### src/rtl/regfile_serial_loader_if.sv
// Command-side bundle between the serial loader and its driver: the serial link and
// control strobes in, the register file io_in image out.
interface regfile_serial_loader_if;
  logic       sdata;
  logic       sframe;
  logic       scan_en;
  logic       parity_en;
  logic       raddr_clr;
  logic [7:0] io_out;

  modport master (output sdata, sframe, scan_en, parity_en, raddr_clr, input io_out);
  modport slave  (input sdata, sframe, scan_en, parity_en, raddr_clr, output io_out);
endinterface

### src/rtl/regfile_serial_loader.sv
// Deserializes 6-bit parity-checked write frames into a one-cycle we pulse for the
// latch register file, and optionally scans the read address through all entries.
module regfile_serial_loader #(
  parameter int SCAN_DIV = 1
) (
  input logic                     clk,
  input logic                     reset,
  regfile_serial_loader_if.slave  bus
);

  localparam logic [1:0] IDLE  = 2'd0;
  localparam logic [1:0] SHIFT = 2'd1;
  localparam logic [1:0] WRITE = 2'd2;
  localparam logic [1:0] HOLD  = 2'd3;

  localparam logic [7:0] DIV_LAST = 8'(SCAN_DIV - 1);

  logic [1:0] state;
  logic [2:0] cnt;
  logic [5:0] sr;
  logic       sframe_q;
  logic [2:0] wdata;
  logic [1:0] waddr;
  logic       we;
  logic [1:0] raddr;
  logic [7:0] div;
  logic       frame_ok;

  assign frame_ok   = (cnt == 3'd6) && (!bus.parity_en || (^sr == 1'b0));
  assign bus.io_out = {raddr[1], raddr[0], we, waddr, wdata};

  // Write path: WRITE and HOLD keep wdata/waddr stable around and after the pulse.
  always_ff @(posedge clk) begin
    if (reset) begin
      state    <= IDLE;
      cnt      <= 3'd0;
      sr       <= 6'd0;
      sframe_q <= 1'b1;
      wdata    <= 3'd0;
      waddr    <= 2'd0;
      we       <= 1'b0;
    end else begin
      sframe_q <= bus.sframe;
      we       <= 1'b0;
      case (state)
        IDLE: begin
          if (bus.sframe && !sframe_q) begin
            sr    <= {5'd0, bus.sdata};
            cnt   <= 3'd1;
            state <= SHIFT;
          end
        end
        SHIFT: begin
          if (bus.sframe) begin
            sr  <= {sr[4:0], bus.sdata};
            cnt <= (cnt == 3'd7) ? 3'd7 : cnt + 3'd1;
          end else if (frame_ok) begin
            wdata <= sr[5:3];
            waddr <= sr[2:1];
            we    <= 1'b1;
            state <= WRITE;
          end else begin
            state <= IDLE;
          end
        end
        WRITE:   state <= HOLD;
        default: state <= IDLE;
      endcase
    end
  end

  // Read-address scanner, independent of the write FSM.
  always_ff @(posedge clk) begin
    if (reset || bus.raddr_clr) begin
      raddr <= 2'd0;
      div   <= 8'd0;
    end else if (bus.scan_en) begin
      if (div == DIV_LAST) begin
        div   <= 8'd0;
        raddr <= raddr + 2'd1;
      end else begin
        div <= div + 8'd1;
      end
    end
  end

endmodule
### src/flat_wrapper.sv
// flat-port wrapper written by rule: the top's interface ports become plain ports
module regfile_serial_loader_flat 
#(
  parameter int SCAN_DIV = 1
)
  (clk, reset, bus_sdata, bus_sframe, bus_scan_en, bus_parity_en, bus_raddr_clr, bus_io_out);
  regfile_serial_loader_if bus_i ();
  input logic clk;
  input logic reset;
  input wire logic [$bits(bus_i.sdata)-1:0] bus_sdata;
  input wire logic [$bits(bus_i.sframe)-1:0] bus_sframe;
  input wire logic [$bits(bus_i.scan_en)-1:0] bus_scan_en;
  input wire logic [$bits(bus_i.parity_en)-1:0] bus_parity_en;
  input wire logic [$bits(bus_i.raddr_clr)-1:0] bus_raddr_clr;
  output wire logic [$bits(bus_i.io_out)-1:0] bus_io_out;
  assign bus_i.sdata = bus_sdata;
  assign bus_i.sframe = bus_sframe;
  assign bus_i.scan_en = bus_scan_en;
  assign bus_i.parity_en = bus_parity_en;
  assign bus_i.raddr_clr = bus_raddr_clr;
  assign bus_io_out = bus_i.io_out;
  regfile_serial_loader #(.SCAN_DIV(SCAN_DIV)) u_core (.clk(clk), .reset(reset), .bus(bus_i));
endmodule
### config.mk
export PLATFORM = ihp-sg13g2
export DESIGN_NAME = regfile_serial_loader_flat
export DESIGN_NICKNAME = d
export VERILOG_FILES = /design/src/rtl/regfile_serial_loader_if.sv /design/src/rtl/regfile_serial_loader.sv /design/src/flat_wrapper.sv
export SDC_FILE = /design/constraint.sdc
export NUM_CORES = 1
export LEC_CHECK = 0
export ABC_AREA = 1
export BUFFER_PORTS_ARGS = -buffer_cell sg13g2_buf_1
export CAP_MARGIN = 10
export CORE_MARGIN = 20
export CORE_UTILIZATION = 30
export CTS_CLUSTER_DIAMETER = 30
export DETAILED_ROUTE_END_ITERATION = 16
export GPL_TIMING_DRIVEN = 0
export SLEW_MARGIN = 10
export SYNTH_ARGS = -nofsm -noshare
export SYNTH_HDL_FRONTEND = slang
export SYNTH_SLANG_ARGS = --single-unit
### constraint.sdc
create_clock -name clk -period 2.4 [get_ports clk]
set_input_delay 0 -clock clk [delete_from_list [all_inputs] [get_ports clk]]
set_output_delay 0 -clock clk [all_outputs]
set_load 0.03 [all_outputs]
==> results of run 1 <==
## power by group through the flow
stage | Clock, mW | Combinational, mW | Sequential [mW]
after floorplan | 0 | 0.0329 | 0.651
after global placement | 0 | 0.0421 | 0.651
after detailed placement | 0 | 0.0450 | 0.651
after CTS | 0.177 | 0.0474 | 0.642
after global routing | 0.191 | 0.0549 | 0.641
final | 0.168 | 0.0475 | 0.642
## cell families after synthesis
group,share of synthesized area
and+or+nand+nor,0.281
xor gates and xnor gates,0.0291
AOI/OAI and AO/OA,0.0690
buffers and inverters,0.0683
DFF,0.549
other,0.00291
## path summary, 6_finish.rpt
path / start / endpoint / slack (ns) / depth (start not counted)
setup / recovery: u_core.state[0] / u_core.cnt[1] / 1.15 / 12
hold / removal: bus_sdata / u_core.sr[0] / 0.008 / 3
setup reg to reg: u_core.state[0] / u_core.cnt[1] / 1.15 / 12
hold reg to reg: u_core.div[7] / u_core.div[7] / 0.30 / 1
## registers in the layout (all words and copies together), names as in the netlist
register / cells
u_core.cnt: 3
u_core.div: 8
u_core.raddr: 2
u_core.sframe_q: 1
u_core.sr: 6
u_core.state: 2
u_core.waddr: 2
u_core.wdata: 3
u_core.we: 1
## critical path, stage by stage (launching register included)
cell	delay, ns
dfrbpq_1	0.20
inv_2	0.04
nor2_2	0.06
inv_2	0.06
nor2_2	0.13
inv_1	0.05
nand3_1	0.04
buf_4	0.10
buf_1	0.15
inv_2	0.06
a21oi_1	0.10
o21ai_1	0.07
a21oi_1	0.07
## timing repair
action / in CTS / in global routing
endpoints found under the setup margin: 0 / 0
hold buffers: 2 / 0
hold endpoints to repair: 2 / 0
## metrics by stage
step	total power [mW]	hold WS [ns]
6_report	0.858	0.00781
5_1_grt	0.887	0.0296
2_1_floorplan	0.684	0.123
3_3_place_gp	0.693	0.189
4_1_cts	0.866	0.00242
3_5_place_dp	0.696	0.138
## Yosys cell counts (all sizes together)
master / n
xnor2: 3
nand2b: 6
nor4: 2
a21oi: 8
nor2: 23
buf: 3
tiehi: 1
dfrbpq: 28
and3: 1
nand4: 5
nor3: 9
nand3: 6
a22oi: 5
xor2: 2
o21ai: 5
nor2b: 10
inv: 25
nand2: 18
## area by class of cell
| type | instances | share of cell area |
|---|---|---|
| Inverter | 25 | 0.0484 |
| Sequential cell | 28 | 0.470 |
| Buffer | 3 | 0.00994 |
| Multi-Input combinational cell | 103 | 0.324 |
| Timing Repair Buffer | 19 | 0.0534 |
| Tie cell | 28 | 0.0696 |
| Clock buffer | 5 | 0.0248 |
## per-layer routing
layer   track usage  vias up  part of all wire
Metal5            0        -                 0
Metal4            0        0            0.0099
Metal3       0.0481        9              0.42
Metal2       0.0792      432              0.57
Metal1            -      613                 -
==> impl_table.tex, run 1 <==
\begin{tabular}{lr}
\hline
Metric & Value \\
\hline
\multicolumn{2}{l}{\textbf{Detailed routing}} \\
DRC violation total after the first TritonRoute iteration & 72 \\
Metal3 WL & 1.45 mm \\
Vias per std cell & 5.00 \\
DR WL Metal4 & 34 µm \\
Vias post-DR & 1054 \\
Metal2 wire length & 1.96 mm \\
Count of TritonRoute iterations in the first routing pass & 4 \\
Number of routed nets with antenna violations & 0 \\
Final routed wirelength across all metal layers & 3.44 mm \\
Average routed wire per standard cell & 16.3 µm \\
DR DRC count & 0 \\
\multicolumn{2}{l}{\textbf{STA}} \\
Hold Violations, Final & 0 \\
Number of setup violations in the final report & 0 \\
Final clock period utilization by the worst path & 0.523 \\
Number of max-fanout violations in the final report & 0 \\
Max frequency & 797 MHz \\
Post-route clock skew & 0.000898 ns \\
Post-layout min period & 1.25 ns \\
Max-Slew Margin vs Limit & 0.906 \\
Total negative slack & 0 ns \\
Worst slew pin tran & 0.235 ns \\
Count of final max-slew check failures & 0 \\
Unrepaired setup endpoints after global routing & false \\
Final critical-path setup slack & 1.15 ns \\
\multicolumn{2}{l}{\textbf{Power}} \\
Clock share of power & 0.196 \\
Net load switching power & 0.125 mW \\
Share of total power in combinational logic & 0.055 \\
Cell area power density & 294 nW/µm² \\
Cell internal power dissipation & 0.733 mW \\
Max VDD drop & 1.67 mV \\
Leakage power & 315 nW \\
Portion of total power attributed to sequential cells & 0.748 \\
Sw frac & 0.146 \\
\multicolumn{2}{l}{\textbf{Placed design}} \\
Pre-CTS worst setup slack & 1.16 ns \\
DPL Wire Length & 2.80 mm \\
Post-Place Cells & 204 \\
Final GP Congestion & 0.453 \\
Area post-placement & 2820 µm² \\
IO Port Bufs & 13 \\
\multicolumn{2}{l}{\textbf{Critical path}} \\
Critical path class & register to register \\
Endpoint type of the worst setup path & register \\
CP arrival & 1.33 ns \\
Required time worst endpoint & 2.47 ns \\
Crit-path max FO & 8 \\
Sort of element at the start of the critical path & register \\
\multicolumn{2}{l}{\textbf{GRT}} \\
First-pass GRT wire length & 6.12 mm \\
Antenna violations before repair & 0 \\
Total congestion overflow after global routing & 0 \\
Via count of the first global-routing pass & 1113 \\
Maximum number of pins on one net before global-route repair & 9 \\
Global Route Usage Sum & 0.0308 \\
\multicolumn{2}{l}{\textbf{Hold path}} \\
Worst hold path type & primary input to register \\
\multicolumn{2}{l}{\textbf{Logic synthesis}} \\
Total number of yosys warnings & 1 \\
Synthesis-stage register bit count & 28 \\
Share of the synthesized area in the top cell type & 0.549 \\
Netlist area before placement & 2500 µm² \\
Dominant cells by area after synthesis & dfrbpq\_1 (55\%), nor2\_1 (5.2\%), inv\_1 (4.8\%) \\
Synthesized area per cell & 15.6 µm² \\
Instance count of the mapped netlist & 160 \\
Cell accounting for the most synthesized area & dfrbpq\_1 \\
Distinct cells, synth & 24 \\
Part of the Yosys area used for sequential elements & 0.549 \\
\multicolumn{2}{l}{\textbf{Clock tree}} \\
Maximum clock insertion buffer count & 2 \\
Source-to-sink clock delay at the later pin of the worst-skew pair & 0.19 ns \\
Number of clock buffers inserted by TritonCTS & 5 \\
Number of sinks on the clock net & 28 \\
Resized cells post-CTS & 0 \\
Register clock-pin slew on the reported worst setup and hold paths & 0.05 ns \\
Count of H-tree levels built during CTS & 2 \\
Clock root buffer master & buf\_4 \\
Clock tree from TritonCTS & built \\
\# Post-CTS Setup Buffers & 0 \\
\multicolumn{2}{l}{\textbf{Floorplanning}} \\
Core Region & 7890 µm² \\
Initial Util & 0.317 \\
N\_taps & 0 \\
Vertical extent of the die & 131 µm \\
Horizontal extent of the die & 131 µm \\
Io pins & 15 \\
Row cnt & 23 \\
Die Area & 17200 µm² \\
\multicolumn{2}{l}{\textbf{Cells and area}} \\
Post-route design area & 2920 µm² \\
Number of nets in the final layout & 220 \\
Layout overhead on the synthesized area & 17.0\% \\
Antenna diode count & 0 \\
Final standard cell utilization of the core & 0.370 \\
Number of fill cells & 523 \\
Fraction of final layout cells with drive strength greater than 1 & 0.0853 \\
Final cell count without fillers & 211 \\
Storage cell area & 1370 µm² \\
Most used cells in the layout excluding fill and tap cells & dfrbpq\_1 (28), tiehi (28), inv\_1 (22) \\
Area occupied by multi-input gates & 947 µm² \\
\multicolumn{2}{l}{\textbf{Status}} \\
Status & completed \\
\multicolumn{2}{l}{\textbf{Job}} \\
Max\_cap viols & 0 \\
\hline
\end{tabular}
No activity file was read; power rests on OpenSTA's default activity.
==> run 2, diff against run 1 <==
- clock period: 2.4 -> 1.15 ns (I/O delays scaled with it)
==> impl_table.tex, run 2 (synthesis gave the netlist of run 1 again) <==
\begin{tabular}{lr}
\hline
Metric & Value \\
\hline
\multicolumn{2}{l}{\textbf{STA}} \\
Number of setup violations in the final report & 0 (unchanged) \\
Max frequency & 952 MHz (+19\%) \\
Hold Violations, Final & 0 (unchanged) \\
Max-Slew Margin vs Limit & 0.914 (+0.00781) \\
Post-route clock skew & 0.000777 ns (-0.000120 ns) \\
Final clock period utilization by the worst path & 0.913 (+0.390) \\
Post-layout min period & 1.05 ns (-0.204 ns) \\
Worst slew pin tran & 0.215 ns (-0.0196 ns) \\
Number of max-fanout violations in the final report & 0 (unchanged) \\
Unrepaired setup endpoints after global routing & false \\
Total negative slack & 0 ns (unchanged) \\
Count of final max-slew check failures & 0 (unchanged) \\
\multicolumn{2}{l}{\textbf{Cells and area}} \\
Number of nets in the final layout & 227 (+3.2\%) \\
Most used cells in the layout excluding fill and tap cells & tiehi (28), buf\_1 (24), inv\_1 (22), dfrbpq\_1 (22), nor2\_1 (18) \\
Final standard cell utilization of the core & 0.382 (+0.0113) \\
Fraction of final layout cells with drive strength greater than 1 & 0.133 (+0.0477) \\
Max reg flops & 8 (unchanged) \\
Register bank with the most flops & u\_core.div \\
Largest registers ranked by flip-flop count & u\_core.div (8), u\_core.sr (6) \\
Antenna diode count & 0 (unchanged) \\
Final cell count without fillers & 218 (+3.3\%) \\
Layout overhead on the synthesized area & 20.6\% \\
Leading cell type in the layout, fill and taps excluded & tiehi \\
\multicolumn{2}{l}{\textbf{Critical path}} \\
Standard cell with the maximum stage delay on the critical path & dfrbpq\_2 \\
Crit path buf inv count & 6 (unchanged) \\
Delay of the slowest critical-path stage & 0.20 ns (about the same) \\
Endpoint type of the worst setup path & register \\
CP delay by family, top & buffers and inverters \\
Sort of element at the start of the critical path & register \\
Count of cells along the worst register-to-register path & 12 (unchanged) \\
Most repeated library cell on the critical path & inv\_2 \\
Sequence of cells on the critical path & inv\_2 > nor2\_2 > inv\_2 > nor2\_2 > inv\_1 > nand3\_1 > buf\_4 > buf\_4 > inv\_2 > a21oi\_2 > o21ai\_1 > a21oi\_1 \\
Required time worst endpoint & 1.22 ns (-1.25 ns) \\
Crit-path max FO & 8 (unchanged) \\
Cell depth of the worst setup path & 12 (unchanged) \\
Critical path class & register to register \\
CP arrival & 1.12 ns (-0.21 ns) \\
\multicolumn{2}{l}{\textbf{GRT}} \\
Maximum number of pins on one net before global-route repair & 9 (unchanged) \\
First-pass GRT wire length & 6.17 mm (+0.82\%) \\
Global Route Usage Sum & 0.0311 (+0.000234) \\
Total congestion overflow after global routing & 0 (unchanged) \\
Antenna violations before repair & 0 (unchanged) \\
Via count of the first global-routing pass & 1121 (+0.72\%) \\
\multicolumn{2}{l}{\textbf{Clock tree}} \\
Count of H-tree levels built during CTS & 2 (unchanged) \\
Source-to-sink clock delay at the later pin of the worst-skew pair & 0.19 ns (about the same) \\
Clock root buffer master & buf\_4 \\
Maximum clock insertion buffer count & 2 (unchanged) \\
Number of clock buffers inserted by TritonCTS & 5 (unchanged) \\
Register clock-pin slew on the reported worst setup and hold paths & 0.05 ns (about the same) \\
Number of sinks on the clock net & 28 (unchanged) \\
Clock tree from TritonCTS & built \\
\multicolumn{2}{l}{\textbf{Floorplanning}} \\
Core Region & 7890 µm² (unchanged) \\
Initial Util & 0.317 (unchanged) \\
Die Area & 17200 µm² (unchanged) \\
Row cnt & 23 (unchanged) \\
Vertical extent of the die & 131 µm (unchanged) \\
N\_taps & 0 (unchanged) \\
Io pins & 15 (unchanged) \\
Horizontal extent of the die & 131 µm (unchanged) \\
\multicolumn{2}{l}{\textbf{Power}} \\
Max VDD drop & 3.51 mV (+110\%) \\
Cell area power density & 600 nW/µm² (+100\%) \\
Leakage power & 311 nW (-1.3\%) \\
\multicolumn{2}{l}{\textbf{Placed design}} \\
Final GP Congestion & 0.453 (unchanged) \\
Post-Place Cells & 204 (unchanged) \\
IO Port Bufs & 13 (unchanged) \\
DPL Wire Length & 2.80 mm (unchanged) \\
\multicolumn{2}{l}{\textbf{Detailed routing}} \\
Vias per std cell & 4.94 (-1.2\%) \\
Count of TritonRoute iterations in the first routing pass & 4 (unchanged) \\
Vias post-DR & 1076 (+2.1\%) \\
DR DRC count & 0 (unchanged) \\
Average routed wire per standard cell & 16.2 µm (-0.65\%) \\
Number of routed nets with antenna violations & 0 (unchanged) \\
DRC violation total after the first TritonRoute iteration & 54 (-25\%) \\
Final routed wirelength across all metal layers & 3.53 mm (+2.6\%) \\
\multicolumn{2}{l}{\textbf{Job}} \\
Max\_cap viols & 0 (unchanged) \\
\multicolumn{2}{l}{\textbf{Hold path}} \\
Worst hold path type & primary input to register \\
Hold depth & 3 (unchanged) \\
\multicolumn{2}{l}{\textbf{Status}} \\
Status & completed \\
\hline
\end{tabular}
run 2: cell count changes in the layout (fill, tap and decap cells not counted), moves of 2 or more:
cell	change
buf_1	+5
buf_4	+2
dfrbpq_1	-6
dfrbpq_2	+6
run 2: power by group:
group	internal (mW)	total, mW	switching (mW)
clock network	0.161	0.353	0.192
logic	0.0451	0.111	0.0661
registers	1.33	1.34	0.00818
total	1.54	1.81	0.266
run 2: area by class of cell:
| type | instances | area [µm²] |
|---|---|---|
| plain buffers | 3 | 29.0 |
| repair buffers | 26 | 221 |
| fillers | 519 | 4880 |
| inverters | 25 | 142 |
| flip-flops and latches | 28 | 1380 |
| clock buffers | 5 | 72.6 |
| multi-input cells | 103 | 960 |
| tie cells | 28 | 203 |
run 2: worst paths after layout:
check             startpoint            end  slack [ns]
max reg2reg  u_core.state[0]  u_core.cnt[1]        0.10
max          u_core.state[0]  u_core.cnt[1]        0.10
min reg2reg    u_core.div[7]  u_core.div[7]        0.30
min                bus_sdata   u_core.sr[0]       0.006
run 2: metrics by stage:
stage                     setup WS, ns  area (µm²)  hold slack [ns]  power, mW
final                            0.100        3010          0.00630       1.81
after global routing           0.00529        3010           0.0295       1.87
after CTS                       0.0134        2940          0.00239       1.81
after detailed placement       -0.0927        2820            0.138       1.45
after global placement        -0.00458        2790            0.189       1.45
after floorplan                  0.147        2690            0.123       1.43
run 2: what timing repair did:
action / in CTS / in global routing
cloned: 0 / 0
hold endpoints to repair: 2 / 0
setup endpoints to repair: 8 / 8
hold buffers: 2 / 0
resized for setup: 6 / 5
pin swaps: 2 / 1
setup buffers: 1 / 6
run 2: metal layers:
layer | GRT usage | wire (µm) | vias to the layer above
Metal3 | 0.0483 | 1490 | 10
Metal1 | - | - | 624
Metal5 | 0 | 0 | -
Metal2 | 0.0800 | 1990 | 442
Metal4 | 0 | 44 | 0
run 2: tightest hold or removal path, cell delays in order:
cell,delay [ns]
buf_1,0.05
o21ai_1,0.08
a21oi_1,0.03
==> run 3, diff against run 2 <==
- BUFFER_PORTS_ARGS: -buffer_cell sg13g2_buf_1 -> -buffer_cell sg13g2_buf_2
==> impl_table.tex, run 3 (synthesis gave the netlist of run 1 again) <==
\begin{tabular}{lr}
\hline
Metric & Value \\
\hline
\multicolumn{2}{l}{\textbf{Status}} \\
Status & completed \\
\multicolumn{2}{l}{\textbf{Floorplanning}} \\
Die Area & 17200 µm² (unchanged) \\
N\_taps & 0 (unchanged) \\
Initial Util & 0.317 (unchanged) \\
Vertical extent of the die & 131 µm (unchanged) \\
Row cnt & 23 (unchanged) \\
Horizontal extent of the die & 131 µm (unchanged) \\
Core Region & 7890 µm² (unchanged) \\
Io pins & 15 (unchanged) \\
\multicolumn{2}{l}{\textbf{STA}} \\
Max frequency & 944 MHz (-0.92\%) \\
Post-route clock skew & 0.00386 ns (+0.00308 ns) \\
Max-Slew Margin vs Limit & 0.907 (-0.00736) \\
Number of max-fanout violations in the final report & 0 (unchanged) \\
Post-layout min period & 1.06 ns (+0.00971 ns) \\
Final clock period utilization by the worst path & 0.921 (+0.00844) \\
Worst slew pin tran & 0.234 ns (+0.0185 ns) \\
Hold Violations, Final & 0 (unchanged) \\
Number of setup violations in the final report & 0 (unchanged) \\
Worst hold slack & 0.0141 ns (+0.00782 ns) \\
Count of final max-slew check failures & 0 (unchanged) \\
\multicolumn{2}{l}{\textbf{Placed design}} \\
Final GP Congestion & 0.453 (unchanged) \\
Area post-placement & 2840 µm² (+0.84\%) \\
DPL Wire Length & 2.77 mm (-0.86\%) \\
IO Port Bufs & 13 (unchanged) \\
\multicolumn{2}{l}{\textbf{GRT}} \\
Maximum number of pins on one net before global-route repair & 9 (unchanged) \\
Global Route Usage Sum & 0.0305 (-0.000584) \\
First-pass GRT wire length & 5.95 mm (-3.6\%) \\
Total congestion overflow after global routing & 0 (unchanged) \\
Antenna violations before repair & 0 (unchanged) \\
Via count of the first global-routing pass & 1103 (-1.6\%) \\
\multicolumn{2}{l}{\textbf{Clock tree}} \\
Source-to-sink clock delay at the later pin of the worst-skew pair & 0.20 ns (about the same) \\
Clock root buffer master & buf\_4 \\
Maximum clock insertion buffer count & 2 (unchanged) \\
Count of H-tree levels built during CTS & 2 (unchanged) \\
Number of clock buffers inserted by TritonCTS & 5 (unchanged) \\
Register clock-pin slew on the reported worst setup and hold paths & 0.05 ns (about the same) \\
Number of sinks on the clock net & 28 (unchanged) \\
Clock tree from TritonCTS & built \\
\multicolumn{2}{l}{\textbf{Critical path}} \\
Worst R2R End & u\_core.wdata[0] \\
Count of cells along the worst register-to-register path & 9 (-3) \\
Critical Path Start & u\_core.sr[2] \\
Crit-path max FO & 5 (-3) \\
Worst reg2reg startpoint & u\_core.sr[2] \\
CP arrival & 1.15 ns (+0.03 ns) \\
Required time worst endpoint & 1.24 ns (+0.02 ns) \\
Critical path class & register to register \\
Last element of the critical path & u\_core.wdata[0] \\
Sort of element at the start of the critical path & register \\
Endpoint type of the worst setup path & register \\
Minimum setup slack among reg-to-reg paths & 0.09 ns (about the same) \\
\multicolumn{2}{l}{\textbf{Cells and area}} \\
Largest registers ranked by flip-flop count & u\_core.div (8), u\_core.sr (6) \\
Number of nets in the final layout & 226 (-0.44\%) \\
Most used cells in the layout excluding fill and tap cells & tiehi (28), inv\_1 (22), dfrbpq\_1 (21) \\
Leading cell type in the layout, fill and taps excluded & tiehi \\
Post-route design area & 3040 µm² (+0.96\%) \\
Layout overhead on the synthesized area & 21.7\% \\
Fraction of final layout cells with drive strength greater than 1 & 0.203 (+0.0697) \\
Antenna diode count & 0 (unchanged) \\
Register bank with the most flops & u\_core.div \\
Max reg flops & 8 (unchanged) \\
\multicolumn{2}{l}{\textbf{Power}} \\
Max VDD drop & 3.91 mV (+11\%) \\
Cell area power density & 598 nW/µm² (-0.29\%) \\
Leakage power & 312 nW (+0.33\%) \\
\multicolumn{2}{l}{\textbf{Detailed routing}} \\
DRC violation total after the first TritonRoute iteration & 52 (-3.7\%) \\
Number of routed nets with antenna violations & 0 (unchanged) \\
Vias post-DR & 1098 (+2.0\%) \\
Average routed wire per standard cell & 17.2 µm (+6.0\%) \\
Count of TritonRoute iterations in the first routing pass & 4 (unchanged) \\
Vias per std cell & 5.06 (+2.5\%) \\
Final routed wirelength across all metal layers & 3.72 mm (+5.5\%) \\
DR DRC count & 0 (unchanged) \\
\multicolumn{2}{l}{\textbf{Hold path}} \\
Hold depth & 3 (unchanged) \\
Worst hold path type & primary input to register \\
\multicolumn{2}{l}{\textbf{Job}} \\
Max\_cap viols & 0 (unchanged) \\
\hline
\end{tabular}
-- run 3: changes by cell type in the layout (fill, tap and decap cells not counted) --
| cell | before | now |
|---|---|---|
| buf_1 | 24 | 9 |
| buf_2 | 0 | 14 |
| buf_4 | 8 | 7 |
| buf_8 | 0 | 1 |
| dfrbpq_1 | 22 | 21 |
| dfrbpq_2 | 6 | 7 |
-- run 3: cell type report --
| class | instances | area (µm²) |
|---|---|---|
| timing repair buffer | 25 | 249 |
| multi-input combinational | 103 | 960 |
| buffer | 3 | 29.0 |
| inverter | 25 | 142 |
| fill | 517 | 4850 |
| tie | 28 | 203 |
| clock buffer | 5 | 72.6 |
| sequential | 28 | 1380 |
-- run 3: timing repair --
| action | 4_1_cts | 5_1_grt |
|---|---|---|
| hold buffers | 2 | 0 |
| endpoints found under the hold margin | 2 | 0 |
| setup buffers | 1 | 5 |
| pin swaps | 2 | 2 |
| resized for setup | 5 | 9 |
| setup endpoints to repair | 7 | 9 |
-- run 3: worst max-delay path: stages (launching register included) --
cell	delay, ns
dfrbpq_2	0.22
xnor2_1	0.12
nand2_2	0.05
nand2_1	0.06
nand2b_2	0.03
nand3_1	0.16
nand3_1	0.08
buf_4	0.11
nand2b_1	0.05
nor2b_1	0.07
-- run 3: metal layers --
metal | track usage | wire length [µm]
Metal2 | 0.0778 | 2040
Metal3 | 0.0479 | 1590
Metal5 | 0 | 0
Metal4 | 0 | 86
-- run 3: worst min-delay path by stage --
stage / start / to / slack, ns
4_1_cts: bus_scan_en / u_core.div[0] / 0.002
3_3_place_gp: bus_raddr_clr / u_core.div[7] / 0.19
2_1_floorplan: bus_raddr_clr / u_core.div[7] / 0.12
5_1_grt: bus_scan_en / u_core.div[0] / 0.01
3_5_place_dp: reset / u_core.state[0] / 0.15
6_report: bus_scan_en / u_core.div[0] / 0.01
-- run 3: stage by stage --
step           power, mW  setup TNS [ns]  setup slack (ns)  instances  utilization
2_1_floorplan       1.43               0             0.147        187            -
3_3_place_gp        1.45               0           0.00718        200        0.356
3_5_place_dp        1.45          -0.136           -0.0885        204        0.360
4_1_cts             1.82               0            0.0189        212        0.375
5_1_grt             1.88         -0.0126          -0.00731        217        0.385
6_report            1.82               0            0.0903        217        0.385
-- run 3: where the power goes --
part	internal (mW)	switching, mW
registers	1.33	0.00825
clock network	0.161	0.198
logic	0.0501	0.0670
